$ cat src/rtl/bnn_pkg.sv
// Shared types and constants for the BNN nibble-serial weight-load path.
package bnn_pkg;

  localparam int NUM_NEURONS = 8;
  localparam int NIBBLE_W    = 4;
  localparam int WORD_W      = 2 * NIBBLE_W;

  typedef logic [WORD_W-1:0] weight_t;

  // GAP is only reachable when the inter-word gap build option is enabled.
  typedef enum logic [1:0] {
    IDLE = 2'd0,
    LO   = 2'd1,
    HI   = 2'd2,
    GAP  = 2'd3
  } strm_state_e;

endpackage

$ cat src/rtl/bnn_sync_fifo.sv
// Small synchronous FIFO: registered pointers and count, combinational head read.
// DEPTH must be a power of 2 so the pointers wrap naturally.
module bnn_sync_fifo #(
  parameter int W     = 8,
  parameter int DEPTH = 4,
  localparam int AW   = (DEPTH > 1) ? $clog2(DEPTH) : 1,
  localparam int CW   = $clog2(DEPTH + 1)
) (
  input  logic          clk,
  input  logic          rst_n,
  input  logic          push_i,
  input  logic [W-1:0]  wdata_i,
  input  logic          pop_i,
  output logic [W-1:0]  rdata_o,
  output logic          full_o,
  output logic          empty_o,
  output logic [CW-1:0] count_o
);

  logic [W-1:0]  mem_q [DEPTH];
  logic [AW-1:0] wptr_q, rptr_q;
  logic [CW-1:0] cnt_q;
  logic          do_push, do_pop;

  // Push is refused while full even if a pop happens on the same edge.
  assign do_push = push_i && !full_o;
  assign do_pop  = pop_i  && !empty_o;

  assign full_o  = (cnt_q == CW'(DEPTH));
  assign empty_o = (cnt_q == '0);
  assign count_o = cnt_q;
  assign rdata_o = mem_q[rptr_q];

  // Pointer and occupancy bookkeeping; push+pop together leaves count unchanged.
  always_ff @(posedge clk or negedge rst_n) begin
    if (!rst_n) begin
      wptr_q <= '0;
      rptr_q <= '0;
      cnt_q  <= '0;
    end else begin
      if (do_push) wptr_q <= wptr_q + 1'b1;
      if (do_pop)  rptr_q <= rptr_q + 1'b1;
      case ({do_push, do_pop})
        2'b10:   cnt_q <= cnt_q + 1'b1;
        2'b01:   cnt_q <= cnt_q - 1'b1;
        default: cnt_q <= cnt_q;
      endcase
    end
  end

  // Storage array; contents are don't-care until written, so no reset.
  always_ff @(posedge clk) begin
    if (do_push) mem_q[wptr_q] <= wdata_i;
  end

endmodule

$ cat src/rtl/bnn_weight_streamer.sv
// Host-side transmitter for the BNN nibble-serial weight-load bus.
// Buffers 8-bit words and sends each as two nibbles (low first) with
// load_en_out high for exactly those two cycles; tracks the target neuron.
// Build option BNN_STREAM_GAP_EN: insert one idle cycle after every word.
module bnn_weight_streamer
  import bnn_pkg::*;
#(
  parameter int NUM_NEURONS = bnn_pkg::NUM_NEURONS,
  parameter int IDX_W       = 3,
  parameter int FIFO_DEPTH  = 4
) (
  input  logic                clk,
  input  logic                rst_n,
  input  logic [WORD_W-1:0]   s_data,
  input  logic                s_valid,
  output logic                s_ready,
  output logic [NIBBLE_W-1:0] nib_out,
  output logic                load_en_out,
  output logic [IDX_W-1:0]    neuron_idx,
  output logic                busy,
  output logic                frame_done
);

  localparam int CNT_W = $clog2(FIFO_DEPTH + 1);

  weight_t             fifo_rdata;
  logic                fifo_full, fifo_empty;
  logic [CNT_W-1:0]    fifo_cnt;
  logic                push, pop;

  strm_state_e         state_q;
  logic [NIBBLE_W-1:0] hold_hi_q;
  logic [NIBBLE_W-1:0] nib_q;
  logic                le_q;
  logic [IDX_W-1:0]    idx_q;
  logic                fd_q;

  assign s_ready = !fifo_full;
  assign push    = s_valid && !fifo_full;

  // A word is taken from the FIFO whenever the bus is free for a new low nibble.
`ifdef BNN_STREAM_GAP_EN
  assign pop = !fifo_empty && ((state_q == IDLE) || (state_q == GAP));
`else
  assign pop = !fifo_empty && ((state_q == IDLE) || (state_q == HI));
`endif

  bnn_sync_fifo #(
    .W     (WORD_W),
    .DEPTH (FIFO_DEPTH)
  ) u_fifo (
    .clk     (clk),
    .rst_n   (rst_n),
    .push_i  (push),
    .wdata_i (s_data),
    .pop_i   (pop),
    .rdata_o (fifo_rdata),
    .full_o  (fifo_full),
    .empty_o (fifo_empty),
    .count_o (fifo_cnt)
  );

  // Nibble sequencer with registered bus outputs and neuron/frame tracking.
  always_ff @(posedge clk or negedge rst_n) begin
    if (!rst_n) begin
      state_q   <= IDLE;
      hold_hi_q <= '0;
      nib_q     <= '0;
      le_q      <= 1'b0;
      idx_q     <= '0;
      fd_q      <= 1'b0;
    end else begin
      fd_q <= 1'b0;
      case (state_q)
        LO: begin
          nib_q   <= hold_hi_q;
          le_q    <= 1'b1;
          state_q <= HI;
        end
        HI: begin
          if (idx_q == IDX_W'(NUM_NEURONS - 1)) begin
            idx_q <= '0;
            fd_q  <= 1'b1;
          end else begin
            idx_q <= idx_q + 1'b1;
          end
`ifdef BNN_STREAM_GAP_EN
          nib_q   <= '0;
          le_q    <= 1'b0;
          state_q <= GAP;
`else
          if (pop) begin
            hold_hi_q <= fifo_rdata[WORD_W-1:NIBBLE_W];
            nib_q     <= fifo_rdata[NIBBLE_W-1:0];
            le_q      <= 1'b1;
            state_q   <= LO;
          end else begin
            nib_q   <= '0;
            le_q    <= 1'b0;
            state_q <= IDLE;
          end
`endif
        end
        default: begin
          // IDLE (and GAP when enabled): start a word if one is buffered.
          if (pop) begin
            hold_hi_q <= fifo_rdata[WORD_W-1:NIBBLE_W];
            nib_q     <= fifo_rdata[NIBBLE_W-1:0];
            le_q      <= 1'b1;
            state_q   <= LO;
          end else begin
            nib_q   <= '0;
            le_q    <= 1'b0;
            state_q <= IDLE;
          end
        end
      endcase
    end
  end

  assign nib_out     = nib_q;
  assign load_en_out = le_q;
  assign neuron_idx  = idx_q;
  assign frame_done  = fd_q;
  assign busy        = (fifo_cnt != '0) || (state_q != IDLE);

endmodule

$ cat config.mk
export PLATFORM = asap7
export DESIGN_NAME = bnn_weight_streamer
export DESIGN_NICKNAME = d
export VERILOG_FILES = /design/src/rtl/bnn_pkg.sv /design/src/rtl/bnn_sync_fifo.sv /design/src/rtl/bnn_weight_streamer.sv
export SDC_FILE = /design/constraint.sdc
export NUM_CORES = 1
export LEC_CHECK = 0
export CAP_MARGIN = 0
export CORE_MARGIN = 1
export CORE_UTILIZATION = 55
export CORNER = WC
export DETAILED_ROUTE_END_ITERATION = 6
export DONT_BUFFER_PORTS = 1
export GPL_ROUTABILITY_DRIVEN = 0
export PLACE_DENSITY = 0.76
export SETUP_SLACK_MARGIN = 15.0
export SLEW_MARGIN = 40
export SYNTH_ARGS = -nofsm -noshare
export SYNTH_HDL_FRONTEND = slang
export SYNTH_SLANG_ARGS = --single-unit
export TNS_END_PERCENT = 20
$ cat constraint.sdc
# times in ps, capacitances in fF
create_clock -name clk -period 290 [get_ports clk]
set_input_delay 14.5 -clock clk [delete_from_list [all_inputs] [get_ports clk]]
set_output_delay 14.5 -clock clk [all_outputs]
set_load 10 [all_outputs]
Word-level counts from Yosys, hierarchy flattened --
Memory sizes are Yosys's and may differ from the RTL's. Cells that the tools add are included.
Storage, ports and cells: input port bits 11, bits in writable memories 32, memories 1, word-level logic and storage cells 48, register bits after elaboration 22, output and inout port bits 11
Memory list:
- u_fifo.mem_q | words 4, width 8, read ports 1, clocked after memory_dff 0, write ports 1, RTL line bnn_sync_fifo.sv:20 | logic [W-1:0] mem_q [DEPTH];
Cells by class: mux-type cells 12, reductions and logical operators 14, $add $sub $neg 5, eq/ne operators 6, bitwise gates (word level) 1
Operators by type and width (number):
- $mux 4 | 2
- $mux 1 | 7
- $add 3x1->3 const B | 2
- $eq 3x3->1 const B | 2
- $pmux 3 s2 | 1
- $add 2x1->2 const B | 2
- $eq 2x1->1 const B | 2
- $eq 2x2->1 const B | 2
- $logic_and 1x1->1 | 4
- $reduce_bool 2->1 | 2
- $logic_not 3->1 | 1
- $mux 3 | 1
- $reduce_bool 3->1 | 1
- $sub 3x1->3 const B | 1
- $logic_not 1->1 | 2
- $logic_not 2->1 | 1
- $logic_or 1x1->1 | 2
- $mux 2 | 1
- $reduce_and 2->1 | 1
- $not 1->1 | 1

Depth between registers and ports, before layout --
Gate-level depths: netlist of the first run.
depth after elaboration 6, mapped depth 7, gate-level depth less buffers 5

Modules after synthesis --
Synthesis of the first run repeated with hierarchy kept, for this count alone.
Second synthesis, totals: cells, all modules 279, area, all modules 37.893 um^2
Modules (own cells, without submodules):
- bnn_sync_fifo | sequential area each 11.985 um^2, area an instance 28.096 um^2, cells an instance 211, instances 1
- bnn_weight_streamer | sequential area each 5.686 um^2, area an instance 9.798 um^2, cells an instance 68, instances 1

Least setup slack after synthesis of the first run --
OpenSTA, ideal clock, no wires.
path kind register -> register, start register u_fifo.cnt_q[1], in the netlist u_fifo.count_o[1], end register nib_q[0], in the netlist nib_out[0], setup time 33.9 ps, required time 256.1 ps, buffers on the path 2, stages on the path, launching flop included 8, setup slack -49.1 ps, data arrival time 305.2 ps, period minus slack after synthesis 339.1 ps, cell sequence DFFASRHQNx1 > BUFx12f > NAND2x2 > OAI21x1 > INVx3 > BUFx6f > OA21x2 > AO21x2
On the way: cells in the longest elaborated chain, start to end 5
Ends and longest elaborated chain:
- from (decl) | RTL line bnn_sync_fifo.sv:22 | logic [CW-1:0] cnt_q;
- from (signal assigned) | RTL line bnn_sync_fifo.sv:44 | 2'b10: cnt_q <= cnt_q + 1'b1;
- from (signal assigned) | RTL line bnn_sync_fifo.sv:45 | 2'b01: cnt_q <= cnt_q - 1'b1;
- from (signal assigned) | RTL line bnn_sync_fifo.sv:46 | default: cnt_q <= cnt_q;
- $logic_not 3->1 | RTL line bnn_sync_fifo.sv:30 | assign empty_o = (cnt_q == '0);
- $logic_not 1->1 | RTL line bnn_weight_streamer.sv:45 | assign pop = !fifo_empty && ((state_q == IDLE) || (state_q == HI));
- $logic_and 1x1->1 | RTL line bnn_weight_streamer.sv:45
- $mux 4 | RTL line bnn_weight_streamer.sv:92, bnn_weight_streamer.sv:106
- $mux 4
- to (signal assigned) | RTL line bnn_weight_streamer.sv:76 | nib_q <= hold_hi_q;
- to (signal assigned) | RTL line bnn_weight_streamer.sv:94 | nib_q <= fifo_rdata[NIBBLE_W-1:0];
- to (signal assigned) | RTL line bnn_weight_streamer.sv:108 | nib_q <= fifo_rdata[NIBBLE_W-1:0];
- to (decl) | RTL line bnn_weight_streamer.sv:33 | logic [NIBBLE_W-1:0] nib_q;
Every way passes these cells. A chain may end at the register's enable or synchronous reset.

Final worst setup path of the first run --
start register u_fifo.cnt_q[1], in the netlist u_fifo.count_o[1], end memory u_fifo.mem_q[1][4]
On the way: cells in the longest elaborated chain, start to end 6
Ends and longest elaborated chain:
- $eq 3x3->1 * | RTL line bnn_sync_fifo.sv:29 | assign full_o = (cnt_q == CW'(DEPTH));
- $logic_not 1->1 * | RTL line bnn_sync_fifo.sv:26, bnn_weight_streamer.sv:39
- $logic_and 1x1->1 | RTL line bnn_weight_streamer.sv:39 | assign push = s_valid && !fifo_full;
- $logic_and 1x1->1 * | RTL line bnn_sync_fifo.sv:26 | assign do_push = push_i && !full_o;
- $mux 1 * | RTL line bnn_sync_fifo.sv:53 | if (do_push) mem_q[wptr_q] <= wdata_i;
- $mux 1 (not written as such) * | RTL line bnn_sync_fifo.sv:53
- to (decl) | RTL line bnn_sync_fifo.sv:20
Mark *: on every way between the ends. The rest lies on a longest branch, timed or not.

==> results.toml, run 1 <==
[outcome]
status = "finished with violations"
violations = "negative setup slack"

[sta]
min_period_ps = 352
max_freq_mhz = 2840
finalHoldViolCount = 0
period_share_pct = 121
skew_ps = 10.1
tightest_slew_ps = 144
setup_viol = 53
relSlewSlack_pct = 55.0
rsz0062_at_grt = "yes"
hold_slack_ps = 1.75
setup_ws_ps = -62.3
tns_ps = -2406
slew_viol_final = 0

[clock_tree]
insertion_delay_ps = 89
cts_max_level = 2
clk_pin_slew_ps = 73
tritoncts = "built"
cts_buffer_depth = 2
clock_sinks = 54
root_buffer = "BUFx2"
cts_buffers = 5

[placement]
placed_area_sq_um = 39.5
port_buffers = 0
dp.cells = 355
place_hpwl_microns = 406
pre_cts_slack_ps = -44.4

[cells_and_area]
fin_util_pct = 70.7
layout-drive-gt1-share_pct = 40.1
synthToLayoutAreaGrowth_pct = 21.9
final_area_sq_um = 44.8
seq_area_sq_um = 17.7
nNetsFinal = 364
fin_cells = 412
multi_input_comb_area_sq_um = 15.9
nFillCells = 317
antenna_cells = 0

[drt]
drt_iter0_drc = 63
drtAntennaViolNets = 0
drtPass1Iterations = 3
via_per_inst = 6.16
wl_per_cell_microns = 1.62
vias = 2539
drcViolationCount = 0
routed_wl_microns = 669

[setup_path]
worst-setup-path-type = "flip-flop to flip-flop"
end_kind = "flip-flop"
cp_max_fo = 8
cp.required_ps = 357
arrival_ps = 419
critPathLaunchType = "flip-flop"

[pwr]
power_mw = 0.993
p_leak_nw = 459
max-vdd-ir-drop_v = 0.00541
p_per_area_nw_per_um2 = 22100

[floorplanning]
die_h_microns = 10.2
die_w_microns = 10.2
core-area_sq_um = 63.4
dieArea_sq_um = 104
num_rows = 29
initial_core_util_pct = 58.0
io_pins = 22

[logic_synthesis]
yosysSeqAreaShare_pct = 48.0
ys_seq_elements = 54
synth_area_sq_um = 36.8
netlist_instances = 270
syn_avg_cell_area_sq_um = 0.136
synth-simple-area-share_pct = 18.0
synth_cell_types = 27
synth_xor_area_share_pct = 3.05
synth_compound_area_share_pct = 20.0
yosys_warnings = 1
synth_comb_area_leader = "compound AO/OA/AOI/OAI gates"
synth_fa_ha_area_share_pct = 0

[grt]
gr-total-overflow = 0
grt_pass1_wl_microns = 1100
grt_pass1_vias = 2383
grt_max_degree = 35
gr-usage-all-layers_pct = 8.54

[min_path]
worstHoldPathType = "input port to asynchronous set/reset pin"

[flow_run]
drv_cap = 0
## layout by cell type (no fill, tap or decap)
master,netlist,routed
INVx1,44,34
NOR2x2,0,1
AND5x2,0,1
AND2x2,3,3
DFFHQNx1,32,32
BUFx6f,7,5
OA211x2,20,23
BUFx12f,1,1
NAND2x2,3,4
BUFx3,3,16
AO21x2,3,3
OR2x2,3,2
OR3x1,7,7
XNOR2x2,7,7
BUFx8,0,1
AOI211x1,1,1
AND3x1,17,17
AND4x1,1,1
TIEHIx1,1,22
BUFx2,6,51
INVx2,0,9
AOI21x1,1,1
AO32x1,1,1
NOR2x1,22,21
DFFASRHQNx1,22,22
INVx3,1,3
INVx5,0,1
OAI21x1,2,2
OA21x2,10,10
AO21x1,35,35
OR2x6,0,1
NAND2x1,16,16
## what timing repair did
action                                 4_1_cts  5_1_grt
hold buffers                                31        5
cloned                                       4        0
pin swaps                                   24       11
setup endpoints to repair                   62       59
setup buffers                                9        0
endpoints found under the hold margin       59        6
resized for setup                           31        6
## final cells by class
class	instances	area share [%]
clock buffers	6	1.20
clock inverters	2	0.325
inverters	45	4.88
multi-input cells	157	35.5
flip-flops and latches	54	39.4
well taps	58	3.77
tie cells	22	2.15
repair buffers	68	12.8
## where the power goes
| group | switching (mW) | internal, mW | total [mW] |
|---|---|---|---|
| clock | 0.0534 | 0.0256 | 0.0791 |
| combinational | 0.275 | 0.268 | 0.543 |
| sequential | 0.0513 | 0.319 | 0.371 |
| total | 0.380 | 0.613 | 0.993 |
## worst paths after layout
check / startpoint / endpoint / slack (ps) / cells after the start
setup / recovery: u_fifo.count_o[1] / u_fifo.mem_q[1][4] / -62 / 5
hold / removal: rst_n / u_fifo.count_o[2] / 2 / 4
setup reg to reg: u_fifo.count_o[1] / u_fifo.mem_q[1][4] / -62 / 5
hold reg to reg: neuron_idx[2] / frame_done / 91 / 1
max in group asynchronous: rst_n / hold_hi_q[2] / 243 / 4
min in group clk: s_data[7] / u_fifo.mem_q[3][7] / 7 / 4
## cells by family after synthesis
family | Yosys count
XOR/XNOR | 7
AO/OA/AOI/OAI | 73
AND/OR/NAND/NOR | 73
buffers and inverters | 62
flip-flops | 54
other | 1
## layer usage
metal	global-route usage (%)	routed length, microns	vias to the layer above
M1	-	-	1025
M2	18.1	238	1353
M3	18.5	356	145
M4	2.22	56	16
M5	2.60	18	0
M6	0	0	0
M7	0	0	-
## sequential cells by signal, summed over array words and instances (netlist names)
name and flops:
u_fifo.wptr_q 2, u_fifo.count_o 3, neuron_idx 3, state_q 2, load_en_out 1, hold_hi_q 4
nib_out 4, u_fifo.mem_q 32, u_fifo.rptr_q 2, frame_done 1
## synth_stat cells
cell type | n | share of area (%)
AND2x2 | 3 | 0.71
AND3x1 | 17 | 4.0
AND4x1 | 1 | 0.28
AND5x1 | 1 | 0.32
AO21x1 | 35 | 8.3
AO21x2 | 3 | 0.83
AO32x1 | 1 | 0.32
AOI211x1 | 1 | 0.48
AOI21x1 | 1 | 0.32
BUFx12f | 1 | 0.71
BUFx2 | 6 | 1.2
BUFx3 | 3 | 0.71
BUFx6f | 7 | 2.8
DFFASRHQNx1 | 22 | 23
DFFHQNx1 | 32 | 25
INVx1 | 44 | 5.2
INVx3 | 1 | 0.20
NAND2x1 | 16 | 3.8
NAND2x2 | 3 | 1.2
NOR2x1 | 22 | 5.2
OA211x2 | 20 | 6.3
OA21x2 | 10 | 2.8
OAI21x1 | 2 | 0.63
OR2x2 | 3 | 0.71
OR3x1 | 7 | 1.7
TIEHIx1 | 1 | 0.12
XNOR2x2 | 7 | 3.1
## critical path, cell delays in order, from the launching register on
cell and delay (ps):
DFFASRHQNx1 107, BUFx3 42, NAND2x2 25, OA211x2 71, NAND2x2 42, OA21x2 41
Power figures use the tool's default switching activity.
==> run 2, diff against run 1 <==
==> constraint.sdc (replaced) <==
# times in ps, capacitances in fF
create_clock -name clk -period 290 [get_ports clk]
set_input_delay 29 -clock clk [delete_from_list [all_inputs] [get_ports clk]]
set_output_delay 29 -clock clk [all_outputs]
set_load 10 [all_outputs]
==> run 2 against run 1 <==
The run still ends with negative setup slack unresolved. Routed wire length is 0.75% higher. Clock power is 0.5% higher. Register-to-register slack worse by 7 ps. Utilization is 0.71 points higher. Non-clock buffer count is 3 higher. Critical path depth is 1 lower. Cell count is 0.97% higher.
==> results.toml, run 2 (synthesized netlist as in run 1, its figures left out) <==
[outcome]
status = "finished with violations"
violations = "negative setup slack"

[placement]
port_buffers = 0
placed_area_sq_um = 39.5
place_hpwl_microns = 406
pre_cts_slack_ps = -44.4

[pwr]
p_leak_nw = 468
p_per_area_nw_per_um2 = 22400
power_mw = 1.02
max-vdd-ir-drop_v = 0.00536

[setup_path]
cp.required_ps = 261
crit_start = "state_q[0]"
cp_max_fo = 2
r2r-start = "u_fifo.count_o[2]"
critPathLaunchType = "flip-flop"
r2r.worst_path.cells = 6
worst-setup-path-type = "flip-flop to output port"
end_kind = "output port"
arrival_ps = 336

[drt]
drtPass1Iterations = 4
drcViolationCount = 0
routed_wl_microns = 674
wl_per_cell_microns = 1.62
drt_iter0_drc = 55
via_per_inst = 6.23
vias = 2590
drtAntennaViolNets = 0

[sta]
min_period_ps = 365
tightest_slew_ps = 144
finalHoldViolCount = 0
skew_ps = 10.5
setup_ws_ps = -75.1
setup_viol = 55
relSlewSlack_pct = 55.0
max_freq_mhz = 2740
period_share_pct = 126
rsz0062_at_grt = "yes"
slew_viol_final = 0
tns_ps = -2727

[cells_and_area]
final_area_sq_um = 45.3
antenna_cells = 0
largest_reg_flops = 32
layout_common_cells = "51 x BUFx2, 35 x INVx1, 35 x AO21x1, 32 x DFFHQNx1, 23 x OA211x2"
final_common_cell = "BUFx2"
layout-drive-gt1-share_pct = 40.5
synthToLayoutAreaGrowth_pct = 23.1
nNetsFinal = 368
regMostFlops = "u_fifo.mem_q"
fin_util_pct = 71.4

[clock_tree]
cts_max_level = 2
cts_buffer_depth = 2
clock_sinks = 54
tritoncts = "built"
insertion_delay_ps = 90
root_buffer = "BUFx2"
cts_buffers = 5
clk_pin_slew_ps = 76

[min_path]
worstHoldPathType = "input port to flip-flop"
hold-path-cell-count = 3
hp-start = "s_valid"

[floorplanning]
num_rows = 29
io_pins = 22
die_h_microns = 10.2
initial_core_util_pct = 58.0
core-area_sq_um = 63.4
die_w_microns = 10.2
dieArea_sq_um = 104

[flow_run]
drv_cap = 0

[grt]
grt_pass1_wl_microns = 1060
grt_pass1_vias = 2351
gr-total-overflow = 0
grt_max_degree = 35
gr-usage-all-layers_pct = 8.17
run 2: cell count changes in the layout (fill, tap and decap cells not counted), sizes merged:
cell	previous run	this run
BUF	74	77
INV	47	48
run 2: final cells by class:
cell class,instances,area (sq um)
repair buffers,71,6.07
well taps,58,1.69
clock buffers,6,0.539
clock inverters,2,0.146
tie cells,22,0.962
multi-input cells,157,15.9
repair inverters,1,0.0437
inverters,45,2.27
fillers,313,18.1
flip-flops and latches,54,17.7
run 2: final timing paths:
kind	to	slack [ps]
worst max-delay path	busy	-75
worst min-delay path	u_fifo.mem_q[0][3]	5
worst max register to register	u_fifo.mem_q[3][1]	-69
worst min register to register	frame_done	91
max in group asynchronous	hold_hi_q[2]	229
min in group asynchronous	u_fifo.count_o[1]	15
run 2: timing repair:
item	4_1_cts	5_1_grt
hold buffers	30	1
endpoints found under the setup margin	62	65
gates cloned	3	2
hold endpoints to repair	58	2
pin swaps	27	17
gates resized for setup	35	10
setup buffers	10	7
run 2: critical path, stage by stage (launching register included):
cell and delay, ps:
DFFASRHQNx1 105, BUFx3 34, AND5x2 61, INVx2 13
BUFx6f 33
run 2: through the flow:
stage / cells / hold WS [ps]
after floorplan: 291 / 0.752
after global placement: 355 / 1.37
after detailed placement: 355 / 1.22
after CTS: 406 / 2.03
after global routing: 416 / 0.714
final: 416 / 5.46
run 2: power by group:
| group | total, mW | switching [mW] | internal (mW) |
|---|---|---|---|
| sequential | 0.372 | 0.0522 | 0.319 |
| clock | 0.0795 | 0.0538 | 0.0256 |
| combinational | 0.564 | 0.281 | 0.283 |
| total | 1.02 | 0.387 | 0.628 |
run 2: layer usage:
metal / share of wire [%] / up-vias / wire, microns / track usage, %
M1: - / 1033 / - / -
M6: 0 / 0 / 0 / 0
M4: 9.6 / 18 / 65 / 2.26
M2: 36 / 1396 / 242 / 17.8
M3: 51 / 143 / 347 / 17.3
M5: 2.7 / 0 / 18 / 2.35
M7: 0 / - / 0 / 0
==> run 3, diff against run 2 <==
SETUP_SLACK_MARGIN = 5.0   (was 15.0)
==> run 3 against run 2 <==
The run still ends with negative setup slack unresolved. Cell count down 0.48%. Non-clock buffer count down 1. Sequential share of layout area up 0.18 points. Clock skew up 0.76 ps. Critical endpoint unchanged. Via count down 1.6%. Sequential cell count unchanged. Count of clock-buffer cells in the layout unchanged. Global-route usage unchanged. Critical path depth unchanged. First-iteration DRC count down 15%. Sequential power about the same.
==> results.toml, run 3 (synthesized netlist as in run 1, its figures left out) <==
[outcome]
status = "finished with violations"
violations = "negative setup slack"

[floorplanning]
core-area_sq_um = 63.4
die_h_microns = 10.2
dieArea_sq_um = 104
io_pins = 22
num_rows = 29
die_w_microns = 10.2
initial_core_util_pct = 58.0

[grt]
gr-total-overflow = 0
top_usage_layer = "M2"
use_m4_pct = 2.26
m3_usage_pct = 17.3
m2_usage_pct = 17.8
grt_pass1_vias = 2351
grt_max_degree = 35
grt_pass1_wl_microns = 1060
gr-usage-all-layers_pct = 8.17

[min_path]
hold-path-cell-count = 3
whs_endpoint = "u_fifo.mem_q[0][3]"
worstHoldPathType = "input port to flip-flop"
hp-start = "s_valid"

[clock_tree]
cts_buffers = 5
insertion_delay_ps = 89
clk_pin_slew_ps = 75
cts_buffer_depth = 2
cts_max_level = 2
tritoncts = "built"
root_buffer = "BUFx2"
clock_sinks = 54

[setup_path]
cp_max_fo = 2
cp.required_ps = 261
r2r-start = "u_fifo.count_o[2]"
r2r-end = "u_fifo.mem_q[3][1]"
arrival_ps = 334
rrSetupSlack_ps = -70
end_kind = "output port"
worst-setup-path-type = "flip-flop to output port"
r2r.worst_path.cells = 6
critPathLaunchType = "flip-flop"

[drt]
wl_per_cell_microns = 1.61
drtPass1Iterations = 3
drt_iter0_drc = 47
drcViolationCount = 0
vias = 2549
via_per_inst = 6.16
drtAntennaViolNets = 0
routed_wl_microns = 665

[sta]
finalHoldViolCount = 0
min_period_ps = 363
relSlewSlack_pct = 55.2
setup_viol = 55
hold_slack_ps = 6.03
setup_ws_ps = -73.3
period_share_pct = 125
skew_ps = 11.2
slew_viol_final = 0
tns_ps = -2634
tightest_slew_ps = 143
max_freq_mhz = 2750
rsz0062_at_grt = "yes"

[cells_and_area]
fin_util_pct = 71.1
multi_input_comb_area_sq_um = 15.9
synthToLayoutAreaGrowth_pct = 22.6
final_common_cell = "BUFx2"
fin_cells = 414
nNetsFinal = 366
seq_area_sq_um = 17.7
layout_common_cells = "51 x BUFx2, 35 x AO21x1, 34 x INVx1, 32 x DFFHQNx1, 23 x OA211x2"
regMostFlops = "u_fifo.mem_q"
largest_reg_flops = 32
nFillCells = 317
layout-drive-gt1-share_pct = 40.4
antenna_cells = 0

[pwr]
max-vdd-ir-drop_v = 0.00541
p_leak_nw = 463
power_mw = 1.01
p_per_area_nw_per_um2 = 22300

[placement]
place_hpwl_microns = 406
port_buffers = 0
dp.cells = 355

[flow_run]
drv_cap = 0
==> run 3: cell count changes in the layout (fill, tap and decap cells not counted) <==
| cell | change |
|---|---|
| INVx3 | -5 |
| BUFx3 | -1 |
| INVx1 | -1 |
| INVx2 | +5 |
==> run 3: repair_timing <==
item,CTS,global route
hold buffers,30,1
pin swaps,27,19
setup buffers,10,6
setup endpoints to repair,61,59
gates resized for setup,34,6
cloned,3,1
hold endpoints to repair,58,2
==> run 3: worst max-delay path: stages, from the launching register on <==
cell	delay, ps
DFFASRHQNx1	105
BUFx3	34
AND5x2	61
INVx2	13
BUFx6f	33
==> run 3: routing by layer <==
layer | vias up | routed length, microns
M1 | 1029 | -
M2 | 1370 | 249
M3 | 134 | 341
M4 | 16 | 56
M5 | 0 | 17
M6 | 0 | 0
M7 | - | 0
==> run 3: per-stage QoR <==
stage | area (sq um) | worst slack (ps)
6_report | 45.1 | -73.3
5_1_grt | 45.1 | -86.8
2_1_floorplan | 37.9 | -48.4
3_5_place_dp | 39.5 | -44.4
4_1_cts | 44.2 | -73.7
3_3_place_gp | 39.5 | -36.3
==> run 3: power by group <==
part / total (mW) / switching, mW / internal [mW]
clock: 0.0784 / 0.0528 / 0.0256
sequential: 0.370 / 0.0505 / 0.319
combinational: 0.557 / 0.278 / 0.279
total: 1.01 / 0.382 / 0.624
==> run 3: area by class of cell <==
type,count,area share (%)
Multi-Input combinational cell,157,35.3
Clock buffer,6,1.20
Sequential cell,54,39.2
Timing Repair Buffer,70,13.3
Clock inverter,2,0.323
Tap cell,58,3.75
Tie cell,22,2.13
Inverter,45,4.88
==> run 3: worst max path at each step <==
| stage | from | to | slack, ps |
|---|---|---|---|
| global route | state_q[0] | busy | -87 |
| finish | state_q[0] | busy | -73 |
| CTS | state_q[0] | busy | -74 |
| global placement | u_fifo.wptr_q[1] | u_fifo.mem_q[2][7] | -36 |
| floorplan | u_fifo.count_o[1] | nib_out[0] | -48 |
| detailed placement | u_fifo.wptr_q[0] | u_fifo.mem_q[0][0] | -44 |
